<file path="src/rtl/bram_burst_initiator.sv">
// Burst request generator for a BlockRAM responder port: one command expands into
// one request per address, with credit-limited issue and an in-order read-data FIFO.
module bram_burst_initiator #(
  parameter int unsigned Width               = 8,
  parameter int unsigned AddrWidth           = 8,
  parameter int unsigned MaxOutstanding      = 4,
  parameter int unsigned CLog2MaxOutstanding = 2
) (
  input  logic                             clk,
  input  logic                             reset,
  input  logic [Width+2*AddrWidth+1:0]     cmd,
  input  logic                             cmd_valid,
  output logic                             cmd_bp,
  output logic [Width+AddrWidth:0]         port_req,
  output logic                             port_req_valid,
  input  logic                             port_req_bp,
  input  logic [Width-1:0]                 port_resp,
  input  logic                             port_resp_valid,
  output logic                             port_resp_bp,
  output logic [Width-1:0]                 rd_data,
  output logic                             rd_data_valid,
  input  logic                             rd_data_bp,
  output logic                             busy,
  output logic                             done
);

  localparam int unsigned LenW = AddrWidth + 1;
  localparam int unsigned CntW = CLog2MaxOutstanding + 1;
  localparam int unsigned PtrW = CLog2MaxOutstanding;

  typedef enum logic [1:0] {IDLE, ISSUE, DRAIN, DONE} state_t;

  state_t state, next_state;

  logic                 wr_r;
  logic [AddrWidth-1:0] cur_addr;
  logic [LenW-1:0]      remaining;
  logic [Width-1:0]     fill_r;
  logic [CntW-1:0]      outstanding;
  logic [CntW-1:0]      fifo_count;
  logic [PtrW-1:0]      wr_ptr, rd_ptr;
  logic [Width-1:0]     fifo_mem [MaxOutstanding];

  logic                 cmd_wr;
  logic [AddrWidth-1:0] cmd_addr;
  logic [LenW-1:0]      cmd_len;
  logic [Width-1:0]     cmd_fill;
  logic                 cmd_accept, req_accept, credit, resp_eff, push, pop;

  assign cmd_wr   = cmd[0];
  assign cmd_addr = cmd[AddrWidth:1];
  assign cmd_len  = cmd[2*AddrWidth+1:AddrWidth+1];
  assign cmd_fill = cmd[Width+2*AddrWidth+1:2*AddrWidth+2];

  assign cmd_accept   = (state == IDLE) && cmd_valid;
  assign req_accept   = port_req_valid && !port_req_bp;
  assign credit       = ((CntW+1)'(outstanding) + (CntW+1)'(fifo_count)) < (CntW+1)'(MaxOutstanding);
  // A response with nothing in flight (and no same-cycle request) is ignored.
  assign resp_eff     = port_resp_valid && ((outstanding != '0) || req_accept);
  assign push         = resp_eff && !wr_r;
  assign pop          = rd_data_valid && !rd_data_bp;
  assign port_resp_bp = 1'b0;

  assign rd_data_valid = (fifo_count != '0);
  assign rd_data       = rd_data_valid ? fifo_mem[rd_ptr] : '0;

  // State register
  always_ff @(posedge clk or posedge reset) begin
    if (reset) state <= IDLE;
    else       state <= next_state;
  end

  // Next-state logic
  always_comb begin
    next_state = state;
    case (state)
      IDLE:    if (cmd_valid) next_state = (cmd_len == '0) ? DONE : ISSUE;
      ISSUE:   if (req_accept && (remaining == LenW'(1))) next_state = DRAIN;
      DRAIN:   if ((outstanding == '0) && (fifo_count == '0)) next_state = DONE;
      DONE:    next_state = IDLE;
      default: next_state = IDLE;
    endcase
  end

  // Outputs decoded from registered state and counters
  always_comb begin
    cmd_bp         = 1'b1;
    busy           = 1'b1;
    done           = 1'b0;
    port_req_valid = 1'b0;
    port_req       = '0;
    case (state)
      IDLE: begin
        cmd_bp = 1'b0;
        busy   = 1'b0;
      end
      ISSUE: begin
        if (credit) begin
          port_req_valid = 1'b1;
          port_req       = {cur_addr, (wr_r ? fill_r : Width'(0)), wr_r};
        end
      end
      DONE:    done = 1'b1;
      default: ;
    endcase
  end

  // Burst bookkeeping, in-flight counter and FIFO pointers
  always_ff @(posedge clk or posedge reset) begin
    if (reset) begin
      wr_r        <= 1'b0;
      cur_addr    <= '0;
      remaining   <= '0;
      fill_r      <= '0;
      outstanding <= '0;
      fifo_count  <= '0;
      wr_ptr      <= '0;
      rd_ptr      <= '0;
    end else begin
      if (cmd_accept) begin
        wr_r      <= cmd_wr;
        cur_addr  <= cmd_addr;
        remaining <= cmd_len;
        fill_r    <= cmd_fill;
      end
      if (req_accept) begin
        cur_addr  <= cur_addr + AddrWidth'(1);
        remaining <= remaining - LenW'(1);
      end
      if (req_accept && !resp_eff)      outstanding <= outstanding + CntW'(1);
      else if (!req_accept && resp_eff) outstanding <= outstanding - CntW'(1);
      if (push && !pop)      fifo_count <= fifo_count + CntW'(1);
      else if (!push && pop) fifo_count <= fifo_count - CntW'(1);
      if (push) wr_ptr <= (wr_ptr == PtrW'(MaxOutstanding - 1)) ? '0 : wr_ptr + PtrW'(1);
      if (pop)  rd_ptr <= (rd_ptr == PtrW'(MaxOutstanding - 1)) ? '0 : rd_ptr + PtrW'(1);
    end
  end

  // FIFO storage; contents are masked by fifo_count so no reset is needed
  always_ff @(posedge clk) begin
    if (push) fifo_mem[wr_ptr] <= port_resp;
  end

endmodule

</file>
<file path="config.mk">
export PLATFORM = ihp-sg13g2
export DESIGN_NAME = bram_burst_initiator
export DESIGN_NICKNAME = d
export VERILOG_FILES = /design/src/rtl/bram_burst_initiator.sv
export SDC_FILE = /design/constraint.sdc
export NUM_CORES = 1
export LEC_CHECK = 0
export ABC_CLOCK_PERIOD_IN_PS = 1700
export BUFFER_PORTS_ARGS = -buffer_cell sg13g2_buf_2
export CAP_MARGIN = 20
export CORE_MARGIN = 22
export CORE_UTILIZATION = 55
export DETAILED_ROUTE_END_ITERATION = 12
export PLACE_DENSITY = 0.85
export SLEW_MARGIN = 10
export SYNTH_ARGS = -nofsm -noshare
export SYNTH_HDL_FRONTEND = slang
export SYNTH_SLANG_ARGS = --single-unit
</file>
<file path="constraint.sdc">
create_clock -name clk -period 1.7 [get_ports clk]
set_clock_uncertainty 0.1 [all_clocks]
set_input_delay 0.255 -clock clk [delete_from_list [all_inputs] [get_ports clk]]
set_output_delay 0.255 -clock clk [all_outputs]
set_load 0.03 [all_outputs]
</file>
<file path="ihp-sg13g2_excerpts/config.mk">
# Excerpt of ihp-sg13g2/config.mk
# A value set with ?= is a default, which the design's own settings replace.
export DONT_USE_CELLS += \
sg13g2_lgcp_1 \
sg13g2_sighold \
sg13g2_slgcp_1 \
sg13g2_dfrbp_2
export IO_PLACER_V ?= Metal2
export IO_PLACER_H ?= Metal3
export MIN_ROUTING_LAYER    ?= Metal2
export MAX_ROUTING_LAYER    ?= Metal5
</file>
<file path="ihp-sg13g2_excerpts/tech.lef">
# Excerpt of ihp-sg13g2/lef/sg13g2_tech.lef
LAYER Metal1
  TYPE ROUTING ;
  DIRECTION HORIZONTAL ;
  PITCH 0.42 ;
  WIDTH 0.16 ;
END Metal1
LAYER Metal2
  TYPE ROUTING ;
  DIRECTION VERTICAL ;
  PITCH 0.48 ;
  WIDTH 0.20 ;
END Metal2
LAYER Metal3
  TYPE ROUTING ;
  DIRECTION HORIZONTAL ;
  PITCH 0.42 ;
  WIDTH 0.20 ;
END Metal3
LAYER Metal4
  TYPE ROUTING ;
  DIRECTION VERTICAL ;
  PITCH 0.48 ;
  WIDTH 0.20 ;
END Metal4
LAYER Metal5
  TYPE ROUTING ;
  DIRECTION HORIZONTAL ;
  PITCH 0.42 ;
  WIDTH 0.20 ;
END Metal5
# Excerpt of ihp-sg13g2/lef/sg13g2_stdcell.lef
SITE CoreSite
  CLASS CORE ;
  SIZE 0.48 BY 3.78 ;
END CoreSite
</file>
<file path="ihp-sg13g2_excerpts/setRC.tcl">
# Excerpt of ihp-sg13g2/setRC.tcl
# kohm/um and pF/um, for estimates until the routed wires are extracted.
set_layer_rc -layer Metal2 -resistance 2.53519E-03 -capacitance 1.69121E-04
set_layer_rc -layer Metal3 -resistance 1.54329E-03 -capacitance 1.82832E-04
set_layer_rc -layer Metal4 -resistance 6.31424E-04 -capacitance 1.66454E-04
set_layer_rc -layer Metal5 -resistance 6.84051E-04 -capacitance 8.57431E-05
set_wire_rc -signal -resistance 2.07259E-03 -capacitance 1.73072E-04
set_wire_rc -clock -resistance 2.48603E-03 -capacitance 1.44812E-04
</file>
<file path="ihp-sg13g2_excerpts/cells.lib">
/* An excerpt, not the whole library; the values are those that the flow read. It holds, for a
   selection of cell families, the type with the most total area after synthesis (run 1). Some cells
   of the worst setup path after layout (run 1) are included. Delay tables are given for some arcs
   of that path. Other cells, attributes and tables are omitted. */
/* ihp-sg13g2/lib/sg13g2_stdcell_typ_1p20V_25C.lib */
library (sg13g2_stdcell_typ_1p20V_25C) {
  delay_model : table_lookup;
  capacitive_load_unit (1,pf);
  leakage_power_unit : "1pW";
  time_unit : "1ns";
  voltage_unit : "1V";
  input_threshold_pct_fall : 50;
  input_threshold_pct_rise : 50;
  nom_temperature : 25;
  nom_voltage : 1.2;
  output_threshold_pct_fall : 50;
  output_threshold_pct_rise : 50;
  slew_lower_threshold_pct_fall : 20;
  slew_lower_threshold_pct_rise : 20;
  slew_upper_threshold_pct_fall : 80;
  slew_upper_threshold_pct_rise : 80;
  operating_conditions (sg13g2_stdcell_typ_1p20V_25C) {
    process : 1;
    temperature : 25;
    voltage : 1.2;
  }
  lu_table_template (TIMING_DELAY_7x7ds1) {
    variable_1 : input_net_transition;
    variable_2 : total_output_net_capacitance;
  }
  cell (sg13g2_and2_1) {
    area : 9.072;
    cell_leakage_power : 137.61;
    pin (X) {
      direction : "output";
      function : "(A*B)";
    }
    pin (A) {
      direction : "input";
      capacitance : 0.00254256;
    }
    pin (B) {
      direction : "input";
      capacitance : 0.00253612;
    }
  }
  cell (sg13g2_and2_2) {
    area : 10.8864;
    pin (X) {
      direction : "output";
      function : "(A*B)";
      timing () {
        related_pin : "A";
        timing_sense : positive_unate;
        timing_type : combinational;
        cell_rise (TIMING_DELAY_7x7ds1) {
          index_1 ("0.0186, 0.0966, 0.174, 0.3294, 0.6408, 1.263, 2.5074");
          index_2 ("0.001, 0.0468, 0.078, 0.1296, 0.216, 0.36, 0.6");
          values ( \
            "0.0820807, 0.159907, 0.203916, 0.275894, 0.395791, 0.595289, 0.927413", \
            "0.118442, 0.19711, 0.241118, 0.313148, 0.432952, 0.632504, 0.964502", \
            "0.144467, 0.225039, 0.269157, 0.341088, 0.460988, 0.660486, 0.993144", \
            "0.182449, 0.26686, 0.310517, 0.38244, 0.502466, 0.701372, 1.03367", \
            "0.23521, 0.328383, 0.37218, 0.443671, 0.562209, 0.760825, 1.09278", \
            "0.306442, 0.415833, 0.461847, 0.532135, 0.650169, 0.848118, 1.17892", \
            "0.401213, 0.535841, 0.585831, 0.658504, 0.77806, 0.974555, 1.30447" \
          );
        }
      }
    }
    pin (A) {
      direction : "input";
      capacitance : 0.00253864;
    }
    pin (B) {
      direction : "input";
      capacitance : 0.00255322;
    }
  }
  cell (sg13g2_dfrbpq_1) {
    area : 48.9888;
    cell_leakage_power : 510.516;
    pin (Q) {
      direction : "output";
      function : "IQ";
    }
    pin (CLK) {
      direction : "input";
      capacitance : 0.00276968;
    }
    pin (D) {
      direction : "input";
      capacitance : 0.00141962;
    }
    pin (RESET_B) {
      direction : "input";
      capacitance : 0.00508666;
    }
    ff (IQ,IQN) {
      clear : "RESET_B'";
      clocked_on : "CLK";
      next_state : "D";
    }
  }
  cell (sg13g2_dfrbpq_2) {
    area : 50.8032;
    pin (Q) {
      direction : "output";
      function : "IQ";
      timing () {
        related_pin : "CLK";
        timing_sense : non_unate;
        timing_type : rising_edge;
        cell_rise (TIMING_DELAY_7x7ds1) {
          index_1 ("0.0186, 0.0966, 0.174, 0.3294, 0.6408, 1.263, 2.5074");
          index_2 ("0.001, 0.0468, 0.078, 0.1296, 0.216, 0.36, 0.6");
          values ( \
            "0.167479, 0.239245, 0.282804, 0.354412, 0.474129, 0.673521, 1.006", \
            "0.205028, 0.276785, 0.320311, 0.392013, 0.511729, 0.711206, 1.04357", \
            "0.230715, 0.302456, 0.345941, 0.417511, 0.537241, 0.736556, 1.0695", \
            "0.269105, 0.340814, 0.384362, 0.455974, 0.575667, 0.774967, 1.10725", \
            "0.3243, 0.396061, 0.439583, 0.511148, 0.630938, 0.830225, 1.16242", \
            "0.400433, 0.47233, 0.515871, 0.587529, 0.707205, 0.906748, 1.23883", \
            "0.502744, 0.575123, 0.618683, 0.690349, 0.810033, 1.00941, 1.34157" \
          );
        }
      }
    }
    pin (CLK) {
      direction : "input";
      capacitance : 0.00277906;
    }
    pin (D) {
      direction : "input";
      capacitance : 0.00142328;
    }
    pin (RESET_B) {
      direction : "input";
      capacitance : 0.00513072;
    }
    ff (IQ,IQN) {
      clear : "RESET_B'";
      clocked_on : "CLK";
      next_state : "D";
    }
  }
  cell (sg13g2_mux2_1) {
    area : 18.144;
    cell_leakage_power : 246.339;
    pin (X) {
      direction : "output";
      function : "(!S*A0)+(S*A1)";
    }
    pin (A0) {
      direction : "input";
      capacitance : 0.00278055;
    }
    pin (A1) {
      direction : "input";
      capacitance : 0.00288461;
    }
    pin (S) {
      direction : "input";
      capacitance : 0.00505031;
    }
  }
  cell (sg13g2_nor2b_2) {
    area : 12.7008;
    pin (Y) {
      direction : "output";
      function : "!(A+!B_N)";
      timing () {
        related_pin : "B_N";
        timing_sense : positive_unate;
        timing_type : combinational;
        cell_rise (TIMING_DELAY_7x7ds1) {
          index_1 ("0.0186, 0.0966, 0.174, 0.3294, 0.6408, 1.263, 2.5074");
          index_2 ("0.001, 0.0468, 0.078, 0.1296, 0.216, 0.36, 0.6");
          values ( \
            "0.0785573, 0.213982, 0.30378, 0.452294, 0.700361, 1.11411, 1.80351", \
            "0.116584, 0.252127, 0.34221, 0.490906, 0.739416, 1.15316, 1.84362", \
            "0.14183, 0.278166, 0.368214, 0.51686, 0.765546, 1.17908, 1.86885", \
            "0.178896, 0.316831, 0.406917, 0.555457, 0.803968, 1.21797, 1.90772", \
            "0.230183, 0.372619, 0.462722, 0.611102, 0.859727, 1.27363, 1.96328", \
            "0.299348, 0.451771, 0.541562, 0.690273, 0.938432, 1.35275, 2.04218", \
            "0.39223, 0.563752, 0.653312, 0.801278, 1.05065, 1.46385, 2.15312" \
          );
        }
      }
    }
    pin (A) {
      direction : "input";
      capacitance : 0.00567165;
    }
    pin (B_N) {
      direction : "input";
      capacitance : 0.00268047;
    }
  }
  cell (sg13g2_o21ai_1) {
    area : 9.072;
    cell_leakage_power : 126.64;
    pin (Y) {
      direction : "output";
      function : "!((A1+A2)*B1)";
    }
    pin (A1) {
      direction : "input";
      capacitance : 0.00337155;
    }
    pin (A2) {
      direction : "input";
      capacitance : 0.0033406;
    }
    pin (B1) {
      direction : "input";
      capacitance : 0.00320963;
    }
  }
}
</file>
Cells and area after synthesis (run 1), for the excerpt's cell types

Cells by type:

| library cell                  | number | area (sq um) |
|---|---|---|
| dfrbpq_1                      | 70     | 3429.2 |
| mux2_1                        | 43     | 780.2 |
| and2_1                        | 23     | 208.7 |
| o21ai_1                       | 18     | 163.3 |
| nor2b_2                       | 1      | 12.7 |
| and2_2                        | 1      | 10.9 |
| types not in the excerpt (32) | 171    | 1861.4 |
| all cells                     | 327    | 6466.4 |

Slew, load and delay along the final worst setup path (run 1)

Extracted parasitics: loads include the wires, and delays are computed at the effective capacitance, not at the whole load.

Kind: register to output
Launch clock arrival: 0.3288 ns

Arc by arc:

| library cell | timing arc | edge in and out | wire delay to the input (ns) | input transition (ns) | fanout | output load (pF) | arc delay (ns) | arrival at the output (ns) |
|---|---|---|---|---|---|---|---|---|
| dfrbpq_2     | CLK -> Q   | rise -> rise    | 0.0000                       | 0.0319                | 4      | 0.0140           | 0.1943         | 0.5231 |
| nor2b_2      | B_N -> Y   | rise -> rise    | 0.0002                       | 0.0418                | 2      | 0.0116           | 0.1213         | 0.6446 |
| nand3_1      | B -> Y     | rise -> fall    | 0.0001                       | 0.0744                | 2      | 0.0127           | 0.1457         | 0.7904 |
| a21oi_2      | B1 -> Y    | fall -> rise    | 0.0002                       | 0.1270                | 3      | 0.0154           | 0.1201         | 0.9106 |
| and2_2       | A -> X     | rise -> rise    | 0.0003                       | 0.0998                | 2      | 0.0183           | 0.1491         | 1.0600 |
| buf_8        | A -> X     | rise -> rise    | 0.0004                       | 0.0550                | 8      | 0.0345           | 0.0866         | 1.1471 |
| and2_1       | B -> X     | rise -> rise    | 0.0002                       | 0.0311                | 1      | 0.0113           | 0.1075         | 1.2548 |
| buf_8        | A -> X     | rise -> rise    | 0.0001                       | 0.0576                | 1      | 0.0329           | 0.0872         | 1.3422 |

Data arrival time: 1.3426 ns
Required time: 1.3450 ns
Slack: 0.0024 ns

==> results of run 1 <==
-- flip-flops by register name, indices dropped and copies added (netlist names), 2 cells and up --
| signal | cells |
|---|---|
| fill_r | 8 |
| wr_ptr | 2 |
| outstanding | 3 |
| rd_ptr | 2 |
| fifo_count | 3 |
| fifo_mem | 32 |
| remaining | 9 |
| cur_addr | 8 |
| state | 2 |
-- how the worst min path moves through the flow --
stage                                   from                       end  slack (ns)  cells after the start
floorplan           remaining[6]$_DFFE_PP0P_  remaining[6]$_DFFE_PP0P_        0.17                      2
global placement    remaining[6]$_DFFE_PP0P_  remaining[6]$_DFFE_PP0P_        0.19                      2
detailed placement  remaining[8]$_DFFE_PP0P_  remaining[8]$_DFFE_PP0P_        0.21                      2
CTS                                  cmd[18]     fill_r[0]$_DFFE_PP0P_      0.0003                      2
global route                          cmd[2]   cur_addr[1]$_DFFE_PP0P_       0.004                      3
finish                                cmd[2]   cur_addr[1]$_DFFE_PP0P_        0.02                      3
-- power by group --
part | switching [mW] | internal, mW
registers | 0.310 | 3.10
logic | 1.03 | 1.17
clock network | 0.466 | 0.726
total | 1.80 | 5.00
-- layer usage --
metal | GRT usage [%] | part of all wire [%] | vias up
Metal1 | - | - | 1469
Metal2 | 18.5 | 55 | 1306
Metal3 | 11.2 | 42 | 84
Metal4 | 0 | 3.2 | 2
Metal5 | 0 | 0.023 | -
-- cell families after synthesis --
family | after synthesis | synth area share [%]
buffers and inverters | 29 | 3.87
flip-flops | 70 | 53.0
AND/OR/NAND/NOR | 118 | 16.1
multiplexers | 53 | 17.4
AO/OA/AOI/OAI | 48 | 7.77
XOR/XNOR | 7 | 1.57
other | 2 | 0.224
-- synth_stat cells, drive strengths merged --
library cell	instances
dfrbpq	70
nand2b	2
and3	3
or4	1
a22oi	4
nand4	3
nand2	24
tiehi	1
buf	15
xnor2	4
nand3b	3
a21o	3
inv	14
nand3	4
mux2	45
and2	24
tielo	1
mux4	8
nor2b	13
or2	7
o21ai	18
xor2	3
nor2	22
nor4	4
a21oi	17
nor3	8
a221oi	6
-- cell type report --
cell class / instances / area [um^2] / share of cell area (%)
Clock buffer: 17 / 392 / 4.75
Clock inverter: 10 / 54.4 / 0.660
Inverter: 14 / 76.2 / 0.924
Multi-Input combinational cell: 226 / 2780 / 33.7
Sequential cell: 70 / 3440 / 41.7
Tie cell: 33 / 240 / 2.90
Timing Repair Buffer: 110 / 1270 / 15.4
-- critical path: stages, from the launching register on --
cell and delay, ns:
dfrbpq_2 0.19, nor2b_2 0.12, nand3_1 0.15, a21oi_2 0.12
and2_2 0.15, buf_8 0.09, and2_1 0.11, buf_8 0.09
-- repair_timing --
action,in CTS,in global routing
setup buffers,3,4
endpoints found under the hold margin,2,9
hold buffers,2,9
pin swaps,1,2
endpoints found under the setup margin,16,19
gates resized for setup,5,36
-- cells in the final DEF (no fill, tap or decap), types with 4 or more instances in the layout --
master,Yosys,layout
nor3_1,8,8
and2_1,23,22
tiehi,1,32
mux2_1,43,43
a21oi_1,14,14
nand3_1,4,4
o21ai_1,18,18
buf_2,2,58
nor4_1,4,4
buf_8,1,32
buf_1,10,24
dlygate4sd3_1,0,11
dfrbpq_1,70,65
inv_1,14,24
nor2b_1,12,12
or2_1,7,7
a221oi_1,6,6
nand2_1,22,22
nor2_1,21,20
a22oi_1,4,4
xnor2_1,4,4
dfrbpq_2,0,5
mux4_1,8,8
==> impl_metrics.csv, run 1 <==
group,metric,value,unit
placement,dpl_cell_area,0.00732,mm^2
route,route.detailed.drc,0,
route,drtAntennaViolNets,0,
clock_tree,cts.sinks,70,
placement,dp_hpwl,9.57,mm
die,start_util,56.6,%
route,wl,13.0,mm
final_layout,fill_cells,481,
die,num_io_pins,71,
power_and_ir_drop,ir_worst_vdd,9.66,mV
final_layout,utilization,72.2,%
min_path,hold_class,"primary input to flop",
logic_synthesis,yosysSeqAreaShare,53.0,%
clock_tree,cts.reportedPaths.clkPinSlew,0.03,ns
clock_tree,clk_latency,0.33,ns
route,drtIter0Drc,128,
clock_tree,htree_levels,4,
power_and_ir_drop,power_density,825,mW/mm^2
status,status,"finished with violations",
clock_tree,cts_tree,"done",
setup_path,reg2reg_depth,7,
global_routing,grt_max_degree,17,
setup_path,start_kind,"flop",
status,violations,"max-fanout violations",
logic_synthesis,synthTopCellsByArea,"dfrbpq_1 (53%), mux2_1 (12%), mux4_1 (4.7%), and2_1 (3.2%), o21ai_1 (2.5%)",
die,die_y,152,um
sta,hold_viol_final,0,
logic_synthesis,ys_warn_count,1,
sta,worst_pin_slew,0.283,ns
global_routing,grt.overflow.total,0,
clock_tree,numCtsBuffers,17,
power_and_ir_drop,p_leak,268,nW
setup_path,worstPathRequired,1.34,ns
route,wl_per_cell,27.0,um
logic_synthesis,synth_top_cell_by_area,"dfrbpq_1",
setup_path,endpoint_kind,"output port",
final_layout,fin_area,0.00825,mm^2
setup_path,r2r_start,"state[0]$_DFFE_PP0P_",
logic_synthesis,netlist_area,0.00647,mm^2
setup_path,cp_max_fo,8,
job,drv_cap,0,
route,wirelength_metal2,7.12,mm
die,taps,0,
sta,slew_headroom,88.7,%
sta,fin_crit_sh,99.9,%
clock_tree,ctsLongestPathBuffers,2,
placement,place.gp.congestion,0.565,
setup_path,worstSetupStartpoint,"state[0]$_DFFE_PP0P_",
sta,fin_crit,1.70,ns
logic_synthesis,yosysTopAreaCellShare,53.0,%
sta,worst_slack,0.00236,ns
logic_synthesis,syn_inst,327,
sta,finalSetupTns,0,ns
setup_path,ff2ff_setup_slack,0.19,ns
clock_tree,root_buffer,"buf_4",
global_routing,antenna_found_initial,0,
sta,rsz0062_at_grt,"true",
placement,place_ws,0.148,ns
logic_synthesis,synthDistinctLibCells,38,
sta,max_freq,0.589,GHz
power_and_ir_drop,power,6.80,mW
logic_synthesis,ys_seq_elements,70,
die,core,0.0114,mm^2
global_routing,grt_pass1_wl,18.9,mm
setup_path,reg2reg_to,"fifo_mem[3][1]$_DFFE_PP_",
sta,whs,0.0186,ns
placement,portBuffers,69,
final_layout,finalNonFillerCells,480,
route,viasPerCell,5.96,
final_layout,area_growth,27.6,%
setup_path,cp.arrival,1.34,ns
sta,setup_viol,0,
setup_path,critPathKind,"flop to output port",
global_routing,grt_use_total,7.20,%
global_routing,grt_pass1_vias,2872,
final_layout,nNetsFinal,512,
die,std_cell_rows,28,
route,via_count,2861,
setup_path,endpoint,"port_req[5]",
final_layout,final_layout_size_suffix_gt1_share,22.9,%
die,die_area,0.0232,mm^2
sta,drv_fanout,1,
placement,dpl.cell_count,435,
die,die_w,152,um
route,metal4_length,413,um
route,first_pass_iters,4,
sta,slew_violations,0,
route,metal3_length,5.42,mm
logic_synthesis,avgSynthCellArea,19.8,um^2
final_layout,n_antenna_cell,0,
Note: power is estimated with default switching activity, not from simulation.
==> run 2: changes to the inputs <==
--- a/config.mk
+++ b/config.mk
@@ -11,6 +11,7 @@
 export CORE_MARGIN = 22
 export CORE_UTILIZATION = 55
 export DETAILED_ROUTE_END_ITERATION = 12
+export HOLD_SLACK_MARGIN = 0.08
 export PLACE_DENSITY = 0.85
 export SLEW_MARGIN = 10
 export SYNTH_ARGS = -nofsm -noshare
==> impl_metrics.csv, run 2 (synthesis results as in run 1) <==
group,metric,value,unit
die,die_w,152,um
final_layout,nNetsFinal,537,
sta,hold_viol_final,0,
route,route.detailed.drc,0,
placement,portBuffers,69,
setup_path,start_kind,"flop",
sta,fin_crit_sh,101,%
power_and_ir_drop,p_clk_share,17.4,%
final_layout,fin_area,0.00869,mm^2
setup_path,cp_max_fo,8,
route,wl_per_cell,29.6,um
power_and_ir_drop,switching_share,26.9,%
sta,slew_violations,0,
clock_tree,clk_latency,0.33,ns
die,num_io_pins,71,
status,status,"finished with violations",
clock_tree,ctsLongestPathBuffers,2,
sta,worst_slack,-0.0150,ns
clock_tree,cts.sinks,70,
clock_tree,cts.reportedPaths.clkPinSlew,0.03,ns
final_layout,most-common-layout-cells,"dfrbpq_1 (65), buf_2 (56), mux2_1 (43)",
global_routing,grt_max_degree,17,
min_path,hold_class,"primary input to flop",
final_layout,largest-register,"fifo_mem",
power_and_ir_drop,power_density,795,mW/mm^2
route,first_pass_iters,4,
route,viasPerCell,6.24,
die,taps,0,
die,std_cell_rows,28,
die,start_util,56.6,%
sta,setup_viol,2,
clock_tree,root_buffer,"buf_4",
sta,drv_fanout,1,
final_layout,utilization,76.0,%
placement,place_ws,0.148,ns
die,core,0.0114,mm^2
sta,fin_crit,1.72,ns
power_and_ir_drop,switchingPower,1.86,mW
global_routing,grt_pass1_vias,3072,
global_routing,antenna_found_initial,0,
final_layout,reg_top3,"fifo_mem: 32 flops, remaining: 9 flops",
route,via_count,3150,
setup_path,critPathKind,"flop to output port",
final_layout,final_layout_size_suffix_gt1_share,22.8,%
final_layout,area_growth,34.3,%
power_and_ir_drop,p_leak,253,nW
setup_path,cp.arrival,1.36,ns
setup_path,endpoint_kind,"output port",
clock_tree,htree_levels,4,
global_routing,grt.overflow.total,0,
global_routing,grt_use_total,7.98,%
route,wl,14.9,mm
die,die_y,152,um
die,die_area,0.0232,mm^2
sta,slew_headroom,88.5,%
power_and_ir_drop,ir_worst_vdd,7.47,mV
sta,rsz0062_at_grt,"true",
final_layout,n_antenna_cell,0,
power_and_ir_drop,p_seq_share,49.5,%
placement,place.gp.congestion,0.565,
setup_path,worstPathRequired,1.34,ns
clock_tree,cts_tree,"done",
final_layout,final_common_cell,"dfrbpq_1",
route,drtIter0Drc,175,
job,drv_cap,0,
status,violations,"max-fanout violations, negative setup slack",
power_and_ir_drop,pwr-share-comb,33.1,%
final_layout,largest_reg_flops,32,
clock_tree,numCtsBuffers,17,
global_routing,grt_pass1_wl,20.9,mm
route,drtAntennaViolNets,0,
placement,dpl_cell_area,0.00732,mm^2
sta,whs,0.119,ns
placement,dp_hpwl,9.57,mm
sta,max_freq,0.583,GHz
power_and_ir_drop,power.internal,5.05,mW
sta,worst_pin_slew,0.289,ns
[run 2: cell count changes in the layout (fill, tap and decap cells not counted)]
cell and change:
and2_2 +5, buf_2 -2, buf_8 +2, buf_1 +1, and2_1 -5, dlygate4sd3_1 +24
[run 2: metrics by stage]
stage	TNS [ns]	cells	total power, mW
3_3_place_gp	0	435	5.32
2_1_floorplan	0	358	4.87
3_5_place_dp	0	435	5.42
5_1_grt	-0.939	505	7.19
4_1_cts	0	500	6.70
6_report	-0.0202	505	6.90
[run 2: worst max-delay path, cell delays in order, from the launching register on]
cell,delay (ns)
dfrbpq_2,0.19
nor2b_2,0.12
nand3_1,0.15
a21oi_2,0.12
and2_2,0.15
buf_8,0.09
and2_1,0.12
buf_8,0.09
[run 2: final timing paths]
check	from	end	slack, ns	cells past startpoint
min reg2reg	fill_r[0]$_DFFE_PP0P_	fill_r[0]$_DFFE_PP0P_	0.22	1
max	state[0]$_DFFE_PP0P_	port_req[3]	-0.02	7
min	port_resp_valid	wr_ptr[0]$_DFFE_PP0P_	0.12	4
max reg2reg	state[0]$_DFFE_PP0P_	fifo_mem[3][1]$_DFFE_PP_	0.19	7
max in group asynchronous	reset	fifo_count[0]$_DFFE_PP0P_	0.97	4
min in group asynchronous	reset	remaining[3]$_DFFE_PP0P_	0.15	2
[run 2: power groups by stage]
| stage | combinational [mW] | clock [mW] | sequential, mW |
|---|---|---|---|
| 2_1_floorplan | 1.57 | 0 | 3.30 |
| 3_3_place_gp | 1.93 | 0 | 3.40 |
| 3_5_place_dp | 1.99 | 0 | 3.42 |
| 4_1_cts | 2.09 | 1.20 | 3.41 |
| 5_1_grt | 2.44 | 1.28 | 3.48 |
| 6_report | 2.29 | 1.20 | 3.42 |
[run 2: repair_timing]
item | 4_1_cts | 5_1_grt
pin swaps | 1 | 2
hold buffers | 35 | 0
setup buffers | 3 | 5
hold endpoints to repair | 59 | 0
resized for setup | 5 | 45
endpoints found under the setup margin | 16 | 19
[run 2: layer usage]
metal / vias up / global-route usage (%) / wire length [um]
Metal3: 170 / 11.7 / 5760
Metal5: - / 0 / 0
Metal4: 0 / 0.0982 / 1070
Metal2: 1458 / 21.3 / 8100
Metal1: 1522 / - / -
[run 2: cell type report]
| cell class | count | area, um^2 |
|---|---|---|
| sequential | 70 | 3440 |
| multi-input combinational | 226 | 2790 |
| fill | 443 | 2740 |
| timing repair buffer | 135 | 1700 |
| clock buffer | 17 | 392 |
| tie | 33 | 240 |
| inverter | 14 | 76.2 |
| clock inverter | 10 | 54.4 |
==> run 3: changes to the inputs <==
--- a/config.mk
+++ b/config.mk
@@ -5,14 +5,14 @@
 export SDC_FILE = /design/constraint.sdc
 export NUM_CORES = 1
 export LEC_CHECK = 0
-export ABC_CLOCK_PERIOD_IN_PS = 1700
-export BUFFER_PORTS_ARGS = -buffer_cell sg13g2_buf_2
+export ABC_CLOCK_PERIOD_IN_PS = 2000
 export CAP_MARGIN = 20
 export CORE_MARGIN = 22
 export CORE_UTILIZATION = 55
 export DETAILED_ROUTE_END_ITERATION = 12
+export DONT_BUFFER_PORTS = 1
 export HOLD_SLACK_MARGIN = 0.08
-export PLACE_DENSITY = 0.85
+export PLACE_DENSITY = 0.78
 export SLEW_MARGIN = 10
 export SYNTH_ARGS = -nofsm -noshare
 export SYNTH_HDL_FRONTEND = slang
==> constraint.sdc (replaced) <==
create_clock -name clk -period 2 [get_ports clk]
set_clock_uncertainty 0.1 [all_clocks]
set_input_delay 0.3 -clock clk [delete_from_list [all_inputs] [get_ports clk]]
set_output_delay 0.3 -clock clk [all_outputs]
set_load 0.03 [all_outputs]
==> impl_metrics.csv, run 3 (synthesis results as in run 1) <==
group,metric,value,unit
route,first_pass_iters,4,
sta,finalSetupTns,0,ns
clock_tree,cts.reportedPaths.clkPinSlew,0.03,ns
die,num_io_pins,71,
final_layout,most-common-layout-cells,"dfrbpq_1 (70), mux2_1 (43), dlygate4sd3_1 (37)",
clock_tree,cts.sinks,70,
setup_path,worstPathRequired,1.60,ns
power_and_ir_drop,power_density,703,mW/mm^2
placement,dp_hpwl,8.90,mm
sta,rsz0062_at_grt,"false",
route,via_count,2651,
final_layout,fin_area,0.00777,mm^2
final_layout,reg_top3,"fifo_mem: 32 flops, remaining: 9 flops",
sta,fin_crit,1.83,ns
route,viasPerCell,6.12,
die,core,0.0114,mm^2
placement,dpl_cell_area,0.00669,mm^2
placement,place.gp.congestion,0.560,
route,wl_per_cell,28.2,um
status,violations,"max-fanout violations",
route,metal4_length,345,um
sta,drv_fanout,1,
global_routing,antenna_found_initial,0,
die,start_util,56.6,%
setup_path,cp.arrival,1.43,ns
die,taps,0,
clock_tree,numCtsBuffers,17,
sta,worst_pin_slew,0.351,ns
sta,slew_violations,0,
sta,hold_viol_final,0,
power_and_ir_drop,power,5.46,mW
global_routing,grt_pass1_wl,18.7,mm
final_layout,nNetsFinal,465,
final_layout,final_layout_size_suffix_gt1_share,8.31,%
final_layout,area_growth,20.2,%
status,status,"finished with violations",
job,drv_cap,0,
route,wl,12.2,mm
setup_path,start_kind,"flop",
sta,fin_crit_sh,91.5,%
route,drtIter0Drc,147,
sta,slew_headroom,86.0,%
final_layout,n_antenna_cell,0,
final_layout,largest_reg_flops,32,
placement,place_ws,0.410,ns
clock_tree,htree_levels,4,
min_path,hold_class,"primary input to flop",
sta,worst_slack,0.169,ns
global_routing,grt_pass1_vias,2678,
setup_path,cp_max_fo,6,
placement,portBuffers,0,
final_layout,final_common_cell,"dfrbpq_1",
global_routing,grt_use_total,7.26,%
clock_tree,clk_latency,0.33,ns
clock_tree,ctsLongestPathBuffers,2,
die,std_cell_rows,28,
sta,max_freq,0.546,GHz
setup_path,critPathKind,"flop to output port",
die,die_y,152,um
sta,setup_viol,0,
route,wirelength_metal2,6.69,mm
route,routed.top_layer,"Metal4",
final_layout,largest-register,"fifo_mem",
die,die_area,0.0232,mm^2
clock_tree,cts_tree,"done",
clock_tree,root_buffer,"buf_4",
setup_path,endpoint_kind,"output port",
power_and_ir_drop,ir_worst_vdd,6.01,mV
die,die_w,152,um
route,drtAntennaViolNets,0,
route,metal3_length,5.19,mm
sta,whs,0.0984,ns
power_and_ir_drop,p_leak,290,nW
global_routing,grt_max_degree,17,
global_routing,grt.overflow.total,0,
route,route.detailed.drc,0,
[run 3: cell count changes in the layout (fill, tap and decap cells not counted), sizes merged]
| cell | previous run | this run |
|---|---|---|
| dlygate4sd3 | 35 | 37 |
| buf | 117 | 43 |
[run 3: final timing paths]
check | end | from | depth (start not counted) | slack (ns)
max in group asynchronous | cur_addr[2]$_DFFE_PP0P_ | reset | 3 | 1.10
min in group asynchronous | wr_r$_DFFE_PP0P_ | reset | 1 | 0.15
worst max register to register | fifo_mem[3][3]$_DFFE_PP_ | outstanding[1]$_DFFE_PP0P_ | 6 | 0.43
worst max-delay path | port_req[12] | state[0]$_DFFE_PP0P_ | 5 | 0.17
worst min-delay path | state[1]$_DFFE_PP0P_ | cmd[12] | 3 | 0.1
worst min register to register | remaining[6]$_DFFE_PP0P_ | remaining[6]$_DFFE_PP0P_ | 2 | 0.20
[run 3: what timing repair did]
action | 4_1_cts | 5_1_grt
endpoints found under the hold margin | 62 | 0
setup buffers | 0 | 2
endpoints found under the setup margin | 0 | 13
resized for setup | 0 | 7
hold buffers | 37 | 0
[run 3: per-stage QoR]
| step | utilization [%] | instances |
|---|---|---|
| 3_5_place_dp | 58.6 | 367 |
| 5_1_grt | 68.0 | 433 |
| 3_3_place_gp | 58.6 | 367 |
| 6_report | 68.0 | 433 |
| 2_1_floorplan | - | 358 |
| 4_1_cts | 67.7 | 431 |
[run 3: cell type report]
| cell class | count | area, um^2 |
|---|---|---|
| tie | 33 | 240 |
| timing repair buffer | 63 | 795 |
| multi-input combinational | 226 | 2790 |
| fill | 495 | 3660 |
| inverter | 14 | 76.2 |
| clock inverter | 10 | 54.4 |
| clock buffer | 17 | 392 |
| sequential | 70 | 3430 |
[run 3: metal layers]
metal | vias to the layer above | global-route usage [%]
Metal1 | 1381 | -
Metal2 | 1199 | 19.3
Metal3 | 71 | 10.7
Metal4 | 0 | 0.0589
Metal5 | - | 0
[run 3: report_power, final]
part / switching [mW] / internal (mW) / total (mW)
registers: 0.274 / 2.63 / 2.91
clock network: 0.384 / 0.617 / 1.00
logic: 0.790 / 0.767 / 1.56
total: 1.45 / 4.02 / 5.46
[run 3: worst max-delay path: stages, from the launching register on]
cell and delay (ns):
dfrbpq_1 0.22, nor2b_2 0.14, nand3_1 0.12, a21oi_2 0.13, buf_1 0.25, and2_1 0.25
